===== config.mk =====
export PLATFORM = ihp-sg13g2
export DESIGN_NAME = bypass_ctrl
export DESIGN_NICKNAME = d
export VERILOG_FILES = /design/src/rtl/bypass_ctrl.sv
export SDC_FILE = /design/constraint.sdc
export NUM_CORES = 1
export LEC_CHECK = 0
export CORE_AREA = 20 20 121 114
export DETAILED_ROUTE_END_ITERATION = 8
export DIE_AREA = 0 0 141 134
export DONT_BUFFER_PORTS = 1
export HOLD_SLACK_MARGIN = 0.12
export PLACE_DENSITY = 0.92
export SYNTH_ARGS = -nofsm -noshare
export SYNTH_HDL_FRONTEND = slang
export SYNTH_SLANG_ARGS = --single-unit

===== constraint.sdc =====
create_clock -name clk -period 1.5 [get_ports clk]
set_input_delay 0.15 -clock clk [delete_from_list [all_inputs] [get_ports clk]]
set_output_delay 0.15 -clock clk [all_outputs]
set_load 0.005 [all_outputs]

===== src/rtl/bypass_ctrl.sv =====
`default_nettype none
// +--------------------------------------------------------------------------+
// | Module   : bypass_ctrl                                                   |
// | Purpose  : ID-stage operand bypass network, load-use interlock and a     |
// |            single-entry scoreboard for one outstanding long-latency op.  |
// | Ports    : clk, resetn (sync, active-low)                                |
// |            re1/re2, r1addr/r2addr, r1data/r2data, imme  - ID operands    |
// |            fwd_wreg/fwd_wraddr/fwd_ready/fwd_wrdata     - NSRC sources   |
// |                                                 (index 0 = youngest)     |
// |            long_issue/long_wraddr/long_lat/long_done    - long unit      |
// |            opr1/opr2 (resolved operands), stall_req, busy                |
// |            ld_stall_cnt/lg_stall_cnt (only with BYPASS_STALLCNT_EN)      |
// | Config   : `define BYPASS_STALLCNT_EN adds saturating stall counters.    |
// | Revision : 1.0 - initial release                                         |
// +--------------------------------------------------------------------------+
module bypass_ctrl #(
  parameter int NSRC = 2,
  parameter int DW   = 32,
  parameter int LATW = 6
) (
  input  logic                 clk,
  input  logic                 resetn,
  input  logic                 re1,
  input  logic                 re2,
  input  logic [4:0]           r1addr,
  input  logic [4:0]           r2addr,
  input  logic [DW-1:0]        r1data,
  input  logic [DW-1:0]        r2data,
  input  logic [DW-1:0]        imme,
  input  logic [NSRC-1:0]      fwd_wreg,
  input  logic [5*NSRC-1:0]    fwd_wraddr,
  input  logic [NSRC-1:0]      fwd_ready,
  input  logic [DW*NSRC-1:0]   fwd_wrdata,
  input  logic                 long_issue,
  input  logic [4:0]           long_wraddr,
  input  logic [LATW-1:0]      long_lat,
  input  logic                 long_done,
`ifdef BYPASS_STALLCNT_EN
  output logic [31:0]          ld_stall_cnt,
  output logic [31:0]          lg_stall_cnt,
`endif
  output logic [DW-1:0]        opr1,
  output logic [DW-1:0]        opr2,
  output logic                 stall_req,
  output logic                 busy
);

  localparam logic [1:0] ST_RUN     = 2'd0;
  localparam logic [1:0] ST_LDSTALL = 2'd1;
  localparam logic [1:0] ST_LGSTALL = 2'd2;

  // Returns {load_use_stall, operand}. The loop runs oldest to youngest so
  // the youngest matching source overwrites, and only its ready bit counts.
  function automatic logic [DW:0] resolve_opr(
    input logic                re,
    input logic [4:0]          addr,
    input logic [DW-1:0]       rf,
    input logic [DW-1:0]       imm,
    input logic [NSRC-1:0]     wreg,
    input logic [5*NSRC-1:0]   wa,
    input logic [NSRC-1:0]     rdy,
    input logic [DW*NSRC-1:0]  wd
  );
    logic [DW-1:0] d;
    logic          lu;
    d  = rf;
    lu = 1'b0;
    for (int i = NSRC - 1; i >= 0; i--) begin
      if (wreg[i] && (wa[5*i +: 5] == addr)) begin
        d  = wd[DW*i +: DW];
        lu = ~rdy[i];
      end
    end
    if (!re) begin
      d  = imm;
      lu = 1'b0;
    end else if (addr == 5'd0) begin
      // r0 is hard-wired zero: never forwarded, never interlocked
      d  = '0;
      lu = 1'b0;
    end
    return {lu, d};
  endfunction

  logic [DW:0]     res1, res2;
  logic            ld_haz;
  logic            lg_haz;

  logic            busy_q,    busy_d;
  logic [4:0]      sb_addr_q, sb_addr_d;
  logic [LATW-1:0] sb_cnt_q,  sb_cnt_d;
  logic [1:0]      state_q,   state_d;

  // ---------------- operand resolution and hazards ----------------
  always_comb begin
    res1 = resolve_opr(re1, r1addr, r1data, imme, fwd_wreg, fwd_wraddr,
                       fwd_ready, fwd_wrdata);
    res2 = resolve_opr(re2, r2addr, r2data, imme, fwd_wreg, fwd_wraddr,
                       fwd_ready, fwd_wrdata);
    opr1   = res1[DW-1:0];
    opr2   = res2[DW-1:0];
    ld_haz = res1[DW] | res2[DW];
    // Long hazard also covers the structural case: a second long op cannot
    // be accepted while the single scoreboard entry is occupied.
    lg_haz = (busy_q && re1 && (r1addr == sb_addr_q) && (r1addr != 5'd0)) ||
             (busy_q && re2 && (r2addr == sb_addr_q) && (r2addr != 5'd0)) ||
             (busy_q && long_issue);
    stall_req = ld_haz | lg_haz;
    busy      = busy_q;
  end

  // ---------------- scoreboard ----------------
  always_comb begin
    busy_d    = busy_q;
    sb_addr_d = sb_addr_q;
    sb_cnt_d  = sb_cnt_q;
    if (busy_q) begin
      // Issues while busy are dropped here; the issuer sees stall_req.
      sb_cnt_d = sb_cnt_q - LATW'(1);
      if (long_done || (sb_cnt_q == LATW'(1))) begin
        busy_d   = 1'b0;
        sb_cnt_d = '0;
      end
    end else if (long_issue) begin
      busy_d    = 1'b1;
      sb_addr_d = long_wraddr;
      sb_cnt_d  = (long_lat == '0) ? LATW'(1) : long_lat;
    end
  end

  always_ff @(posedge clk) begin
    if (!resetn) begin
      busy_q    <= 1'b0;
      sb_addr_q <= 5'd0;
      sb_cnt_q  <= '0;
    end else begin
      busy_q    <= busy_d;
      sb_addr_q <= sb_addr_d;
      sb_cnt_q  <= sb_cnt_d;
    end
  end

  // ---------------- stall-classification FSM ----------------
  always_ff @(posedge clk) begin
    if (!resetn) begin
      state_q <= ST_RUN;
    end else begin
      state_q <= state_d;
    end
  end

  always_comb begin
    state_d = state_q;
    case (state_q)
      ST_RUN: begin
        if (ld_haz)      state_d = ST_LDSTALL;
        else if (lg_haz) state_d = ST_LGSTALL;
      end
      ST_LDSTALL: if (!ld_haz) state_d = ST_RUN;
      ST_LGSTALL: if (!lg_haz) state_d = ST_RUN;
      default:    state_d = ST_RUN;
    endcase
  end

`ifdef BYPASS_STALLCNT_EN
  // FSM output decode; the counters are its only consumers.
  logic        in_ld, in_lg;
  logic [31:0] ld_cnt_q, ld_cnt_d;
  logic [31:0] lg_cnt_q, lg_cnt_d;

  always_comb begin
    in_ld = (state_q == ST_LDSTALL);
    in_lg = (state_q == ST_LGSTALL);
  end

  always_comb begin
    ld_cnt_d = ld_cnt_q;
    lg_cnt_d = lg_cnt_q;
    if (in_ld && (ld_cnt_q != '1)) ld_cnt_d = ld_cnt_q + 32'd1;
    if (in_lg && (lg_cnt_q != '1)) lg_cnt_d = lg_cnt_q + 32'd1;
  end

  always_ff @(posedge clk) begin
    if (!resetn) begin
      ld_cnt_q <= '0;
      lg_cnt_q <= '0;
    end else begin
      ld_cnt_q <= ld_cnt_d;
      lg_cnt_q <= lg_cnt_d;
    end
  end

  assign ld_stall_cnt = ld_cnt_q;
  assign lg_stall_cnt = lg_cnt_q;
`endif

endmodule
`default_nettype wire


Word-level counts from Yosys, hierarchy flattened. Index checks and enable logic that the tools add are counted.

Register bits: 12. Logic and storage cells: 60.

Add/sub/neg operators: 1. Eq/ne operators: 7. Muxes and demuxes: 23. Bitwise logic cells: 5. Reduce and logical (&&, ||, !) cells: 21.

Operators with widths (count): $mux 32 (8); $eq 5x5->1 (6); $mux 6 (4); $logic_and 1x1->1 (11); $mux 1 (11); $logic_not 5->1 (2); $reduce_bool 5->1 (2); $eq 6x1->1 const B (1); $logic_not 6->1 (1); $sub 6x1->6 const B (1); $logic_or 1x1->1 (3); $not 1->1 (3); $or 1x1->1 (2); $reduce_and 2->1 (1); $reduce_bool 2->1 (1).

Longest topological paths before layout. Gate-level depths: netlist of run 1.

Word-level depth: 8. Gate-level depth with buffers: 8.

Worst setup path after synthesis of run 1. Ideal clock, no wire load.

Kind: input to output. From: in fwd_wraddr[6]. To: out opr1[13]. Arrival: 1.016 ns. Path slack: 0.334 ns. Stages: 8. Path buffers: 2. Cells stage by stage: xor2_1 > nor4_2 > and3_1 > buf_8 > buf_16 > mux2_2 > nor2_2 > o21ai_1.

Longest elaborated chain between the ends: 6.

RTL lines: start: declaration (RTL line 31) `input logic [5*NSRC-1:0] fwd_wraddr,`; $eq 5x5->1 (RTL line 69) `if (wreg[i] && (wa[5*i +: 5] == addr)) begin`; $logic_and 1x1->1 (RTL line 69); $mux 32 (2 in series) (RTL line 69); $mux 32 (RTL line 77) `end else if (addr == 5'd0) begin`; $mux 32 (RTL line 74) `if (!re) begin`; end: declaration (RTL line 42) `output logic [DW-1:0] opr1,`.

Every way passes these cells.

Final worst setup path of run 1.
From: in r2addr[4]. To: out opr2[16].

Longest elaborated chain between the ends: 6. Elaborated cells between the ends (all ways): 9. Classes of those cells: eq/ne (2); mux (4); reduce/logical (3).

RTL lines: start: declaration (RTL line 26) `input logic [4:0] r2addr,`; $eq 5x5->1 (RTL line 69); $logic_and 1x1->1 (RTL line 69); $mux 32 (2 in series) (RTL line 69); $mux 32 * (RTL line 77); $mux 32 * (RTL line 74); end: declaration (RTL line 43) `output logic [DW-1:0] opr2,`.

Mark *: on every way between the ends. The rest lies on a longest branch, timed or not.

==> flow_metrics.env, run 1 <==
export IMPL_cp_cell_sequence="xor2_1 -> nor3_2 -> and3_1 -> buf_8 -> buf_8 -> buf_8 -> mux2_1 -> nor2_1 -> o21ai_1"
export IMPL_synth_xor_area_share_pct=7.18
export IMPL_p_leak_nw=227
export IMPL_period_share_pct=95.8
export IMPL_wl_metal3_um=9120
export IMPL_synth_compound_area_share_pct=23.3
export IMPL_comb_power_share_pct=42.8
export IMPL_fmax_ghz=0.696
export IMPL_numPortBuffers=0
export IMPL_die_h_um=134
export IMPL_clock_path_buffers=2
export IMPL_power_internal_w=0.000755
export IMPL_cap_violations=0
export IMPL_fin_nets=730
export IMPL_clock_sinks=12
export IMPL_htreeDepth=1
export IMPL_numCtsBuffers=3
export IMPL_dr_pass1_iters=5
export IMPL_antenna_found_initial=0
export IMPL_cts_tree="done"
export IMPL_gr_total_overflow=0
export IMPL_critPathSlowestCell="and3_1"
export IMPL_initialDrtViolationCount=321
export IMPL_worst_pin_slew_ps=281
export IMPL_route_detailed_drc=0
export IMPL_worstSetupStartpointType="input pin"
export IMPL_maxSlewHeadroom_pct=88.8
export IMPL_yosysUniqueCellTypes=31
export IMPL_layout_commonest_cell="o21ai_1"
export IMPL_drive_gt1_share_pct=6.26
export IMPL_power_density_nw_per_um2=181
export IMPL_critPathMaxStageDelay_ps=230
export IMPL_slew_violations=0
export IMPL_n_fill_cell=505
export IMPL_final_antenna_net_count=0
export IMPL_fp_dieW_um=141
export IMPL_dpl_hpwl_um=16600
export IMPL_coreArea_sq_um=9140
export IMPL_crit_type="input pin to output port"
export IMPL_syn_inst=504
export IMPL_hold_violations=0
export IMPL_synth_comb_area_leader="simple AND/OR/NAND/NOR gates"
export IMPL_vias=3808
export IMPL_finalCriticalPeriod_ps=1440
export IMPL_synthMuxAreaShare_pct=19.6
export IMPL_irDropWorstVdd_uv=3000
export IMPL_clkPwrFrac_pct=13.8
export IMPL_worst_ep_arrival_time_ps=1290
export IMPL_wire_per_inst_um=37.6
export IMPL_path_clk_slew_ps=50
export IMPL_hold_class="input pin to flop"
export IMPL_wirelength_um=19800
export IMPL_layout_common_cells="138 x o21ai_1, 71 x nand2b_1, 68 x nor2_1, 60 x mux2_1, 33 x buf_1"
export IMPL_p_sw_w=0.000339
export IMPL_vias_per_cell=7.23
export IMPL_setup_violations=0
export IMPL_grt_max_degree=34
export IMPL_start_util_pct=66.3
export IMPL_groute_usage_overall_pct=13.3
export IMPL_die_area_sq_um=18900
export IMPL_p_sw_share_pct=31.0
export IMPL_seq_area_sq_um=588
export IMPL_status="complete, no violations"
export IMPL_path_delay_family="simple AND/OR/NAND/NOR gates"
export IMPL_worst_endpoint_required_ps=1350
export IMPL_yosysSeqAreaShare_pct=9.69
export IMPL_taps=0
export IMPL_synthSimpleGateAreaFrac_pct=27.8
export IMPL_synth_area_per_cell_sq_um=12.0
export IMPL_drv_fanout=0
export IMPL_endpoint_kind="output port"
export IMPL_synth_warnings=1
export IMPL_rsz0062_at_grt="no"
export IMPL_syn_area_sq_um=6070
export IMPL_synth_seq_cells=12
export IMPL_syn_to_final_growth_pct=-0.568
export IMPL_finalPower_w=0.00109
export IMPL_cts_root_buf="buf_4"
export IMPL_fin_skew_ps=3.03
export IMPL_crit_top_cell="buf_8"
export IMPL_metal2Wirelength_um=9490
export IMPL_multi_input_area_sq_um=4730
export IMPL_setup_tns_ps=0
export IMPL_grt_pass1_wl_um=27700
export IMPL_ios=267
export IMPL_row_count=24
export IMPL_seqPwrFrac_pct=43.4
export IMPL_wl_metal4_um=1190
export IMPL_critPathMaxFanout=8
export IMPL_critPathBufInv=3
export IMPL_place_congestion=0.672
export IMPL_grt_pass1_vias=3559
export IMPL_synthFlopType="dfrbpq_1"
export IMPL_insertion_delay_ps=180
export IMPL_diodes=0
==> final timing paths <==
kind / startpoint / endpoint / slack (ps) / depth (start not counted)
max: r2addr[4] / opr2[16] / 60 / 9
min: long_lat[3] / sb_cnt_q[3] / 140 / 2
max reg2reg: sb_cnt_q[1] / sb_cnt_q[3] / 370 / 6
min reg2reg: sb_addr_q[3] / sb_addr_q[3] / 340 / 2
==> sequential cells by signal (all words and copies together), names as in the netlist <==
register / cells
sb_cnt_q: 6
sb_addr_q: 5
busy: 1
==> power by group through the flow <==
stage                     clock (W)  sequential (W)  combinational, W
after global routing       0.000165        0.000476          0.000509
after global placement            0        0.000480          0.000427
after floorplan                   0        0.000473          0.000390
final                      0.000151        0.000475          0.000468
after detailed placement          0        0.000480          0.000444
after CTS                  0.000153        0.000474          0.000455
==> area by class of cell <==
class                           count  area share (%)
Clock buffer                        3           0.722
Multi-Input combinational cell    442            78.3
Timing Repair Buffer               54            9.38
Tie cell                           12            1.44
Inverter                            4           0.361
Sequential cell                    12            9.74
==> through the flow <==
stage / utilization, % / std cells / worst slack, ps / instance area (sq um) / hold slack [ps]
after floorplan: - / 515 / 334 / 6150 / 237
after global placement: 64.4 / 518 / 126 / 5890 / 245
after detailed placement: 64.4 / 518 / 58.1 / 5890 / 249
after CTS: 66.0 / 527 / 58.1 / 6030 / 131
after global routing: 66.0 / 527 / 4.62 / 6030 / 155
final: 66.0 / 527 / 62.3 / 6030 / 142
==> layer usage <==
| layer | up-vias | GRT usage [%] | share of wire (%) |
|---|---|---|---|
| Metal4 | 0 | 0.352 | 6.0 |
| Metal3 | 229 | 21.0 | 46 |
| Metal1 | 1774 | - | - |
| Metal5 | - | 0 | 0 |
| Metal2 | 1805 | 33.6 | 48 |
==> repair_timing <==
action,in CTS,in global routing
hold endpoints to repair,6,0
setup endpoints to repair,0,8
setup buffers,0,0
resized for setup,0,1
hold buffers,6,0
==> kinds of logic after synthesis <==
logic type,after synthesis
compound gates,154
xor+xnor,30
buf+inv,49
flops,12
mux,65
other cells,1
simple gates,193
==> cell usage after synthesis (5+ instances only) <==
library cell / count / area (sq um)
nor2_2: 5 / 54.4
nor3_1: 5 / 45.4
xor2_1: 26 / 377
buf_1: 17 / 123
nand2_1: 14 / 102
mux2_2: 5 / 99.8
o21ai_1: 138 / 1250
buf_2: 10 / 90.7
dfrbpq_1: 12 / 588
and3_1: 5 / 63.5
nor2_1: 68 / 494
nand3_1: 6 / 54.4
a21oi_1: 13 / 118
nor4_1: 5 / 54.4
nand2b_1: 71 / 644
buf_8: 7 / 165
mux2_1: 60 / 1090
buf_16: 6 / 272
Power figures use the tool's default switching activity.
==> run 2, diff against run 1 <==
- GPL_TIMING_DRIVEN: unset -> 0
==> run 2 against run 1 <==
Effect of this change:
- count of clock-buffer cells in the layout stayed put
- largest cell class unchanged
- sequential share of layout area decreased by 0.78 points
- final cell count is 5.5% higher
- worst hold slack worse by 1.4 ps
- clock power down 8%
- first-iteration DRC count is 36% higher
==> flow_metrics.env, run 2 (synthesis gave the netlist of run 1 again) <==
export IMPL_holdPathEnd="sb_cnt_q[2]"
export IMPL_r2r_start="busy"
export IMPL_n_fill_cell=478
export IMPL_vias_per_cell=7.13
export IMPL_hold_class="input pin to flop"
export IMPL_cts_root_buf="buf_4"
export IMPL_fin_skew_ps=5.57
export IMPL_cts_tree="done"
export IMPL_drive_gt1_share_pct=9.35
export IMPL_metal2Wirelength_um=10200
export IMPL_route_detailed_drc=0
export IMPL_numPortBuffers=0
export IMPL_critPathMaxFanout=8
export IMPL_diodes=0
export IMPL_groute_usage_overall_pct=14.0
export IMPL_row_count=24
export IMPL_cap_violations=0
export IMPL_htreeDepth=1
export IMPL_layout_commonest_cell="o21ai_1"
export IMPL_irDropWorstVdd_uv=2700
export IMPL_taps=0
export IMPL_antenna_found_initial=0
export IMPL_r2r_end="sb_cnt_q[5]"
export IMPL_numCtsBuffers=3
export IMPL_final_antenna_net_count=0
export IMPL_postCtsSetupBuffers=0
export IMPL_setup_tns_ps=0
export IMPL_ios=267
export IMPL_setup_worst_path_start="fwd_wraddr[6]"
export IMPL_cp_cell_sequence="xor2_1 -> nor4_2 -> and3_1 -> buf_8 -> buf_16 -> buf_4 -> mux2_1 -> nor2_1 -> o21ai_1"
export IMPL_regMostFlops="sb_cnt_q"
export IMPL_dr_pass1_iters=4
export IMPL_holdPathStages=2
export IMPL_grt_pass1_wl_um=29300
export IMPL_start_util_pct=66.3
export IMPL_fp_dieW_um=141
export IMPL_critPathSlowestCell="mux2_1"
export IMPL_wirelength_um=20800
export IMPL_worstSetupStartpointType="input pin"
export IMPL_worst_pin_slew_ps=207
export IMPL_wl_metal4_um=1300
export IMPL_worstHoldStart="long_lat[2]"
export IMPL_slew_violations=0
export IMPL_ff2ff_setup_slack_ps=130
export IMPL_hold_violations=0
export IMPL_p_leak_nw=206
export IMPL_initialDrtViolationCount=436
export IMPL_worst_ep_arrival_time_ps=1270
export IMPL_status="complete, no violations"
export IMPL_reg2regPathDepth=7
export IMPL_finalPower_w=0.00114
export IMPL_maxSlewHeadroom_pct=91.7
export IMPL_worst_endpoint_required_ps=1350
export IMPL_critPathMaxStageDelay_ps=180
export IMPL_insertion_delay_ps=170
export IMPL_fin_nets=759
export IMPL_vias=3967
export IMPL_gr_total_overflow=0
export IMPL_period_share_pct=94.6
export IMPL_die_h_um=134
export IMPL_layout_setup_ws_ps=80.7
export IMPL_dpl_hpwl_um=18300
export IMPL_top_layer="Metal5"
export IMPL_pre_cts_slack_ps=-58.5
export IMPL_place_congestion=0.666
export IMPL_grt_pass1_vias=3735
export IMPL_largest_reg_flops=6
export IMPL_path_clk_slew_ps=50
export IMPL_layout_common_cells="138 x o21ai_1, 71 x nand2b_1, 67 x nor2_1, 60 x mux2_1, 43 x buf_1"
export IMPL_wl_metal3_um=9290
export IMPL_setup_violations=0
export IMPL_wire_per_inst_um=37.4
export IMPL_power_density_nw_per_um2=173
export IMPL_endpoint_kind="output port"
export IMPL_syn_to_final_growth_pct=8.07
export IMPL_grt_max_degree=9
export IMPL_fmax_ghz=0.705
export IMPL_drv_fanout=0
export IMPL_finalCriticalPeriod_ps=1420
export IMPL_die_area_sq_um=18900
export IMPL_clock_path_buffers=2
export IMPL_crit_type="input pin to output port"
export IMPL_coreArea_sq_um=9140
export IMPL_clock_sinks=12
==> run 2: per-stage QoR <==
stage	cell area [sq um]	cells	hold slack (ps)	util, %
finish	6560	556	140	71.7
global route	6560	556	162	71.7
CTS	6530	556	135	71.4
detailed placement	6380	547	254	69.8
global placement	6150	515	242	67.2
floorplan	6150	515	237	-
==> run 2: critical path: cells and delay by family <==
| family | cells | cell delay [ps] |
|---|---|---|
| XOR/XNOR | 1 | 100 |
| buffers and inverters | 3 | 310 |
| AO/OA/AOI/OAI | 1 | 130 |
| multiplexers | 1 | 180 |
| AND/OR/NAND/NOR | 3 | 400 |
==> run 2: worst max-delay path by stage <==
stage / to / slack, ps
2_1_floorplan: opr1[13] / 330
3_3_place_gp: opr1[1] / 240
4_1_cts: opr2[4] / 5
3_5_place_dp: opr1[19] / -60
5_1_grt: sb_cnt_q[5] / -2
6_report: opr1[19] / 80
==> run 2: final cells by class <==
cell class,count,area [sq um],area share (%)
sequential,12,588,8.97
tie,12,87.1,1.33
multi-input combinational,442,4730,72.1
clock buffer,3,43.5,0.664
buffer,45,724,11.0
timing repair buffer,38,363,5.53
inverter,4,21.8,0.332
==> run 2: what timing repair did <==
action                                 4_1_cts  5_1_grt
hold buffers                                 6        0
endpoints found under the hold margin        6        0
gates resized for setup                      5        6
gates cloned                                 0        0
setup endpoints to repair                   30       18
==> run 2: routing by layer <==
layer | vias up | GRT usage, %
Metal1 | 1843 | -
Metal2 | 1830 | 35.4
Metal3 | 290 | 21.6
Metal4 | 4 | 0.830
Metal5 | - | 0
==> run 2: power by group <==
group          total (W)  switching, W  internal [W]
registers       0.000473     0.0000138      0.000459
logic           0.000525      0.000276      0.000248
clock network   0.000139     0.0000654     0.0000736
total            0.00114      0.000355      0.000781
==> run 3, diff against run 2 <==
==> constraint.sdc (replaced) <==
create_clock -name clk -period 1.5 [get_ports clk]
set_input_delay 0.15 -clock clk [delete_from_list [all_inputs] [get_ports clk]]
set_output_delay 0.15 -clock clk [all_outputs]
set_load 0.02 [all_outputs]
==> run 3 against run 2 <==
Effect of this change:
- via count increased by 1.4%
- die area is the same
- worst setup slack lost 65 ps
- clock skew shrank 0.83 ps
- count of clock-buffer cells in the layout is the same
- worst hold slack improved by 3.9 ps
- clock power barely moved
- sequential cell count is the same
- final cell count up 0.72%
- global-route usage barely moved
- routed wire length grew 1.2%
- sequential power about the same
- largest cell class unchanged
- highest routed layer unchanged
==> flow_metrics.env, run 3 (synthesis gave the netlist of run 1 again) <==
export IMPL_hold_class="input pin to flop"
export IMPL_vias=4022
export IMPL_coreArea_sq_um=9140
export IMPL_numPortBuffers=0
export IMPL_row_count=24
export IMPL_p_leak_nw=204
export IMPL_final_antenna_net_count=0
export IMPL_die_h_um=134
export IMPL_crit_top_cell="buf_4"
export IMPL_place_congestion=0.666
export IMPL_vias_per_cell=7.18
export IMPL_critPathMaxFanout=8
export IMPL_layout_commonest_cell="o21ai_1"
export IMPL_wire_per_inst_um=37.6
export IMPL_status="complete, no violations"
export IMPL_ios=267
export IMPL_grt_pass1_wl_um=29300
export IMPL_hold_violations=0
export IMPL_finalCriticalPeriod_ps=1480
export IMPL_layout_setup_ws_ps=16.1
export IMPL_fin_cells=560
export IMPL_drive_gt1_share_pct=10.7
export IMPL_critPathSlowestCell="mux2_1"
export IMPL_path_clk_slew_ps=50
export IMPL_crit_type="input pin to output port"
export IMPL_groute_usage_overall_pct=14.0
export IMPL_power_density_nw_per_um2=185
export IMPL_period_share_pct=98.9
export IMPL_setup_tns_ps=0
export IMPL_placed_area_sq_um=6380
export IMPL_die_area_sq_um=18900
export IMPL_initialDrtViolationCount=491
export IMPL_cts_tree="done"
export IMPL_dp_cells=547
export IMPL_worstHoldStart="long_lat[2]"
export IMPL_worst_endpoint_required_ps=1350
export IMPL_fp_dieW_um=141
export IMPL_gr_total_overflow=0
export IMPL_antenna_found_initial=0
export IMPL_htreeDepth=1
export IMPL_insertion_delay_ps=170
export IMPL_grt_max_degree=9
export IMPL_route_detailed_drc=0
export IMPL_layout_common_cells="138 x o21ai_1, 71 x nand2b_1, 66 x nor2_1, 60 x mux2_1, 42 x buf_1"
export IMPL_worstSetupStartpointType="input pin"
export IMPL_syn_to_final_growth_pct=9.42
export IMPL_numCtsBuffers=3
export IMPL_start_util_pct=66.3
export IMPL_diodes=0
export IMPL_worst_ep_arrival_time_ps=1330
export IMPL_cap_violations=0
export IMPL_finish_instance_area_sq_um=6640
export IMPL_regMostFlops="sb_cnt_q"
export IMPL_irDropWorstVdd_uv=2720
export IMPL_worst_pin_slew_ps=324
export IMPL_taps=0
export IMPL_maxSlewHeadroom_pct=87.1
export IMPL_clock_path_buffers=2
export IMPL_pre_cts_slack_ps=-133
export IMPL_fin_skew_ps=4.74
export IMPL_largest_reg_flops=6
export IMPL_r2r_start="busy"
export IMPL_slew_violations=0
export IMPL_endpoint_kind="output port"
export IMPL_setup_worst_path_start="r2addr[3]"
export IMPL_fmax_ghz=0.674
export IMPL_cts_root_buf="buf_4"
export IMPL_grt_pass1_vias=3730
export IMPL_fin_nets=763
export IMPL_drv_fanout=0
export IMPL_holdWs_ps=144
export IMPL_setup_violations=0
export IMPL_clock_sinks=12
export IMPL_dr_pass1_iters=5
export IMPL_dpl_hpwl_um=18300
export IMPL_cp_cell_sequence="xor2_1 -> nor3_2 -> and3_1 -> buf_4 -> buf_8 -> buf_4 -> mux2_1 -> nor2_2 -> o21ai_1"
export IMPL_critPathMaxStageDelay_ps=210
export IMPL_wirelength_um=21100
==> run 3: path summary, 6_finish.rpt <==
check | end | slack (ps) | cells after the start
hold / removal | sb_cnt_q[2] | 140 | 2
hold reg to reg | sb_cnt_q[5] | 350 | 2
setup / recovery | opr2[13] | 20 | 9
setup reg to reg | sb_cnt_q[5] | 150 | 7
==> run 3: final cells by class <==
cell class | count | area (sq um)
Fill cell | 470 | 2510
Inverter | 4 | 21.8
Buffer | 45 | 724
Multi-Input combinational cell | 442 | 4740
Tie cell | 12 | 87.1
Clock buffer | 3 | 43.5
Timing Repair Buffer | 42 | 430
Sequential cell | 12 | 588
==> run 3: timing repair <==
item,in CTS,in global routing
setup buffers,0,4
hold buffers,6,0
pin swaps,7,12
endpoints found under the hold margin,6,0
endpoints found under the setup margin,48,52
resized for setup,10,13
==> run 3: through the flow <==
stage	util [%]	total power [W]
finish	72.6	0.00123
floorplan	-	0.000945
global route	72.6	0.00128
CTS	71.6	0.00121
detailed placement	69.8	0.00106
global placement	67.2	0.00102
==> run 3: per-layer routing <==
| layer | track usage, % | wire, um | vias up |
|---|---|---|---|
| Metal4 | 0.830 | 1430 | 7 |
| Metal2 | 35.4 | 10300 | 1862 |
| Metal3 | 21.6 | 9260 | 304 |
| Metal5 | 0 | 92 | - |
| Metal1 | - | - | 1849 |
==> run 3: worst max-delay path: cells and delay by family <==
kind,cells,cell delay [ps]
and+or+nand+nor,3,350
buffers and inverters,3,330
AOI/OAI and AO/OA,1,190
muxes,1,210
xor gates and xnor gates,1,100
==> run 3: report_power, final <==
group	total, W	switching (W)	internal, W
Combinational	0.000613	0.000360	0.000253
Clock	0.000139	0.0000655	0.0000736
Sequential	0.000474	0.0000150	0.000459
Total	0.00123	0.000440	0.000786
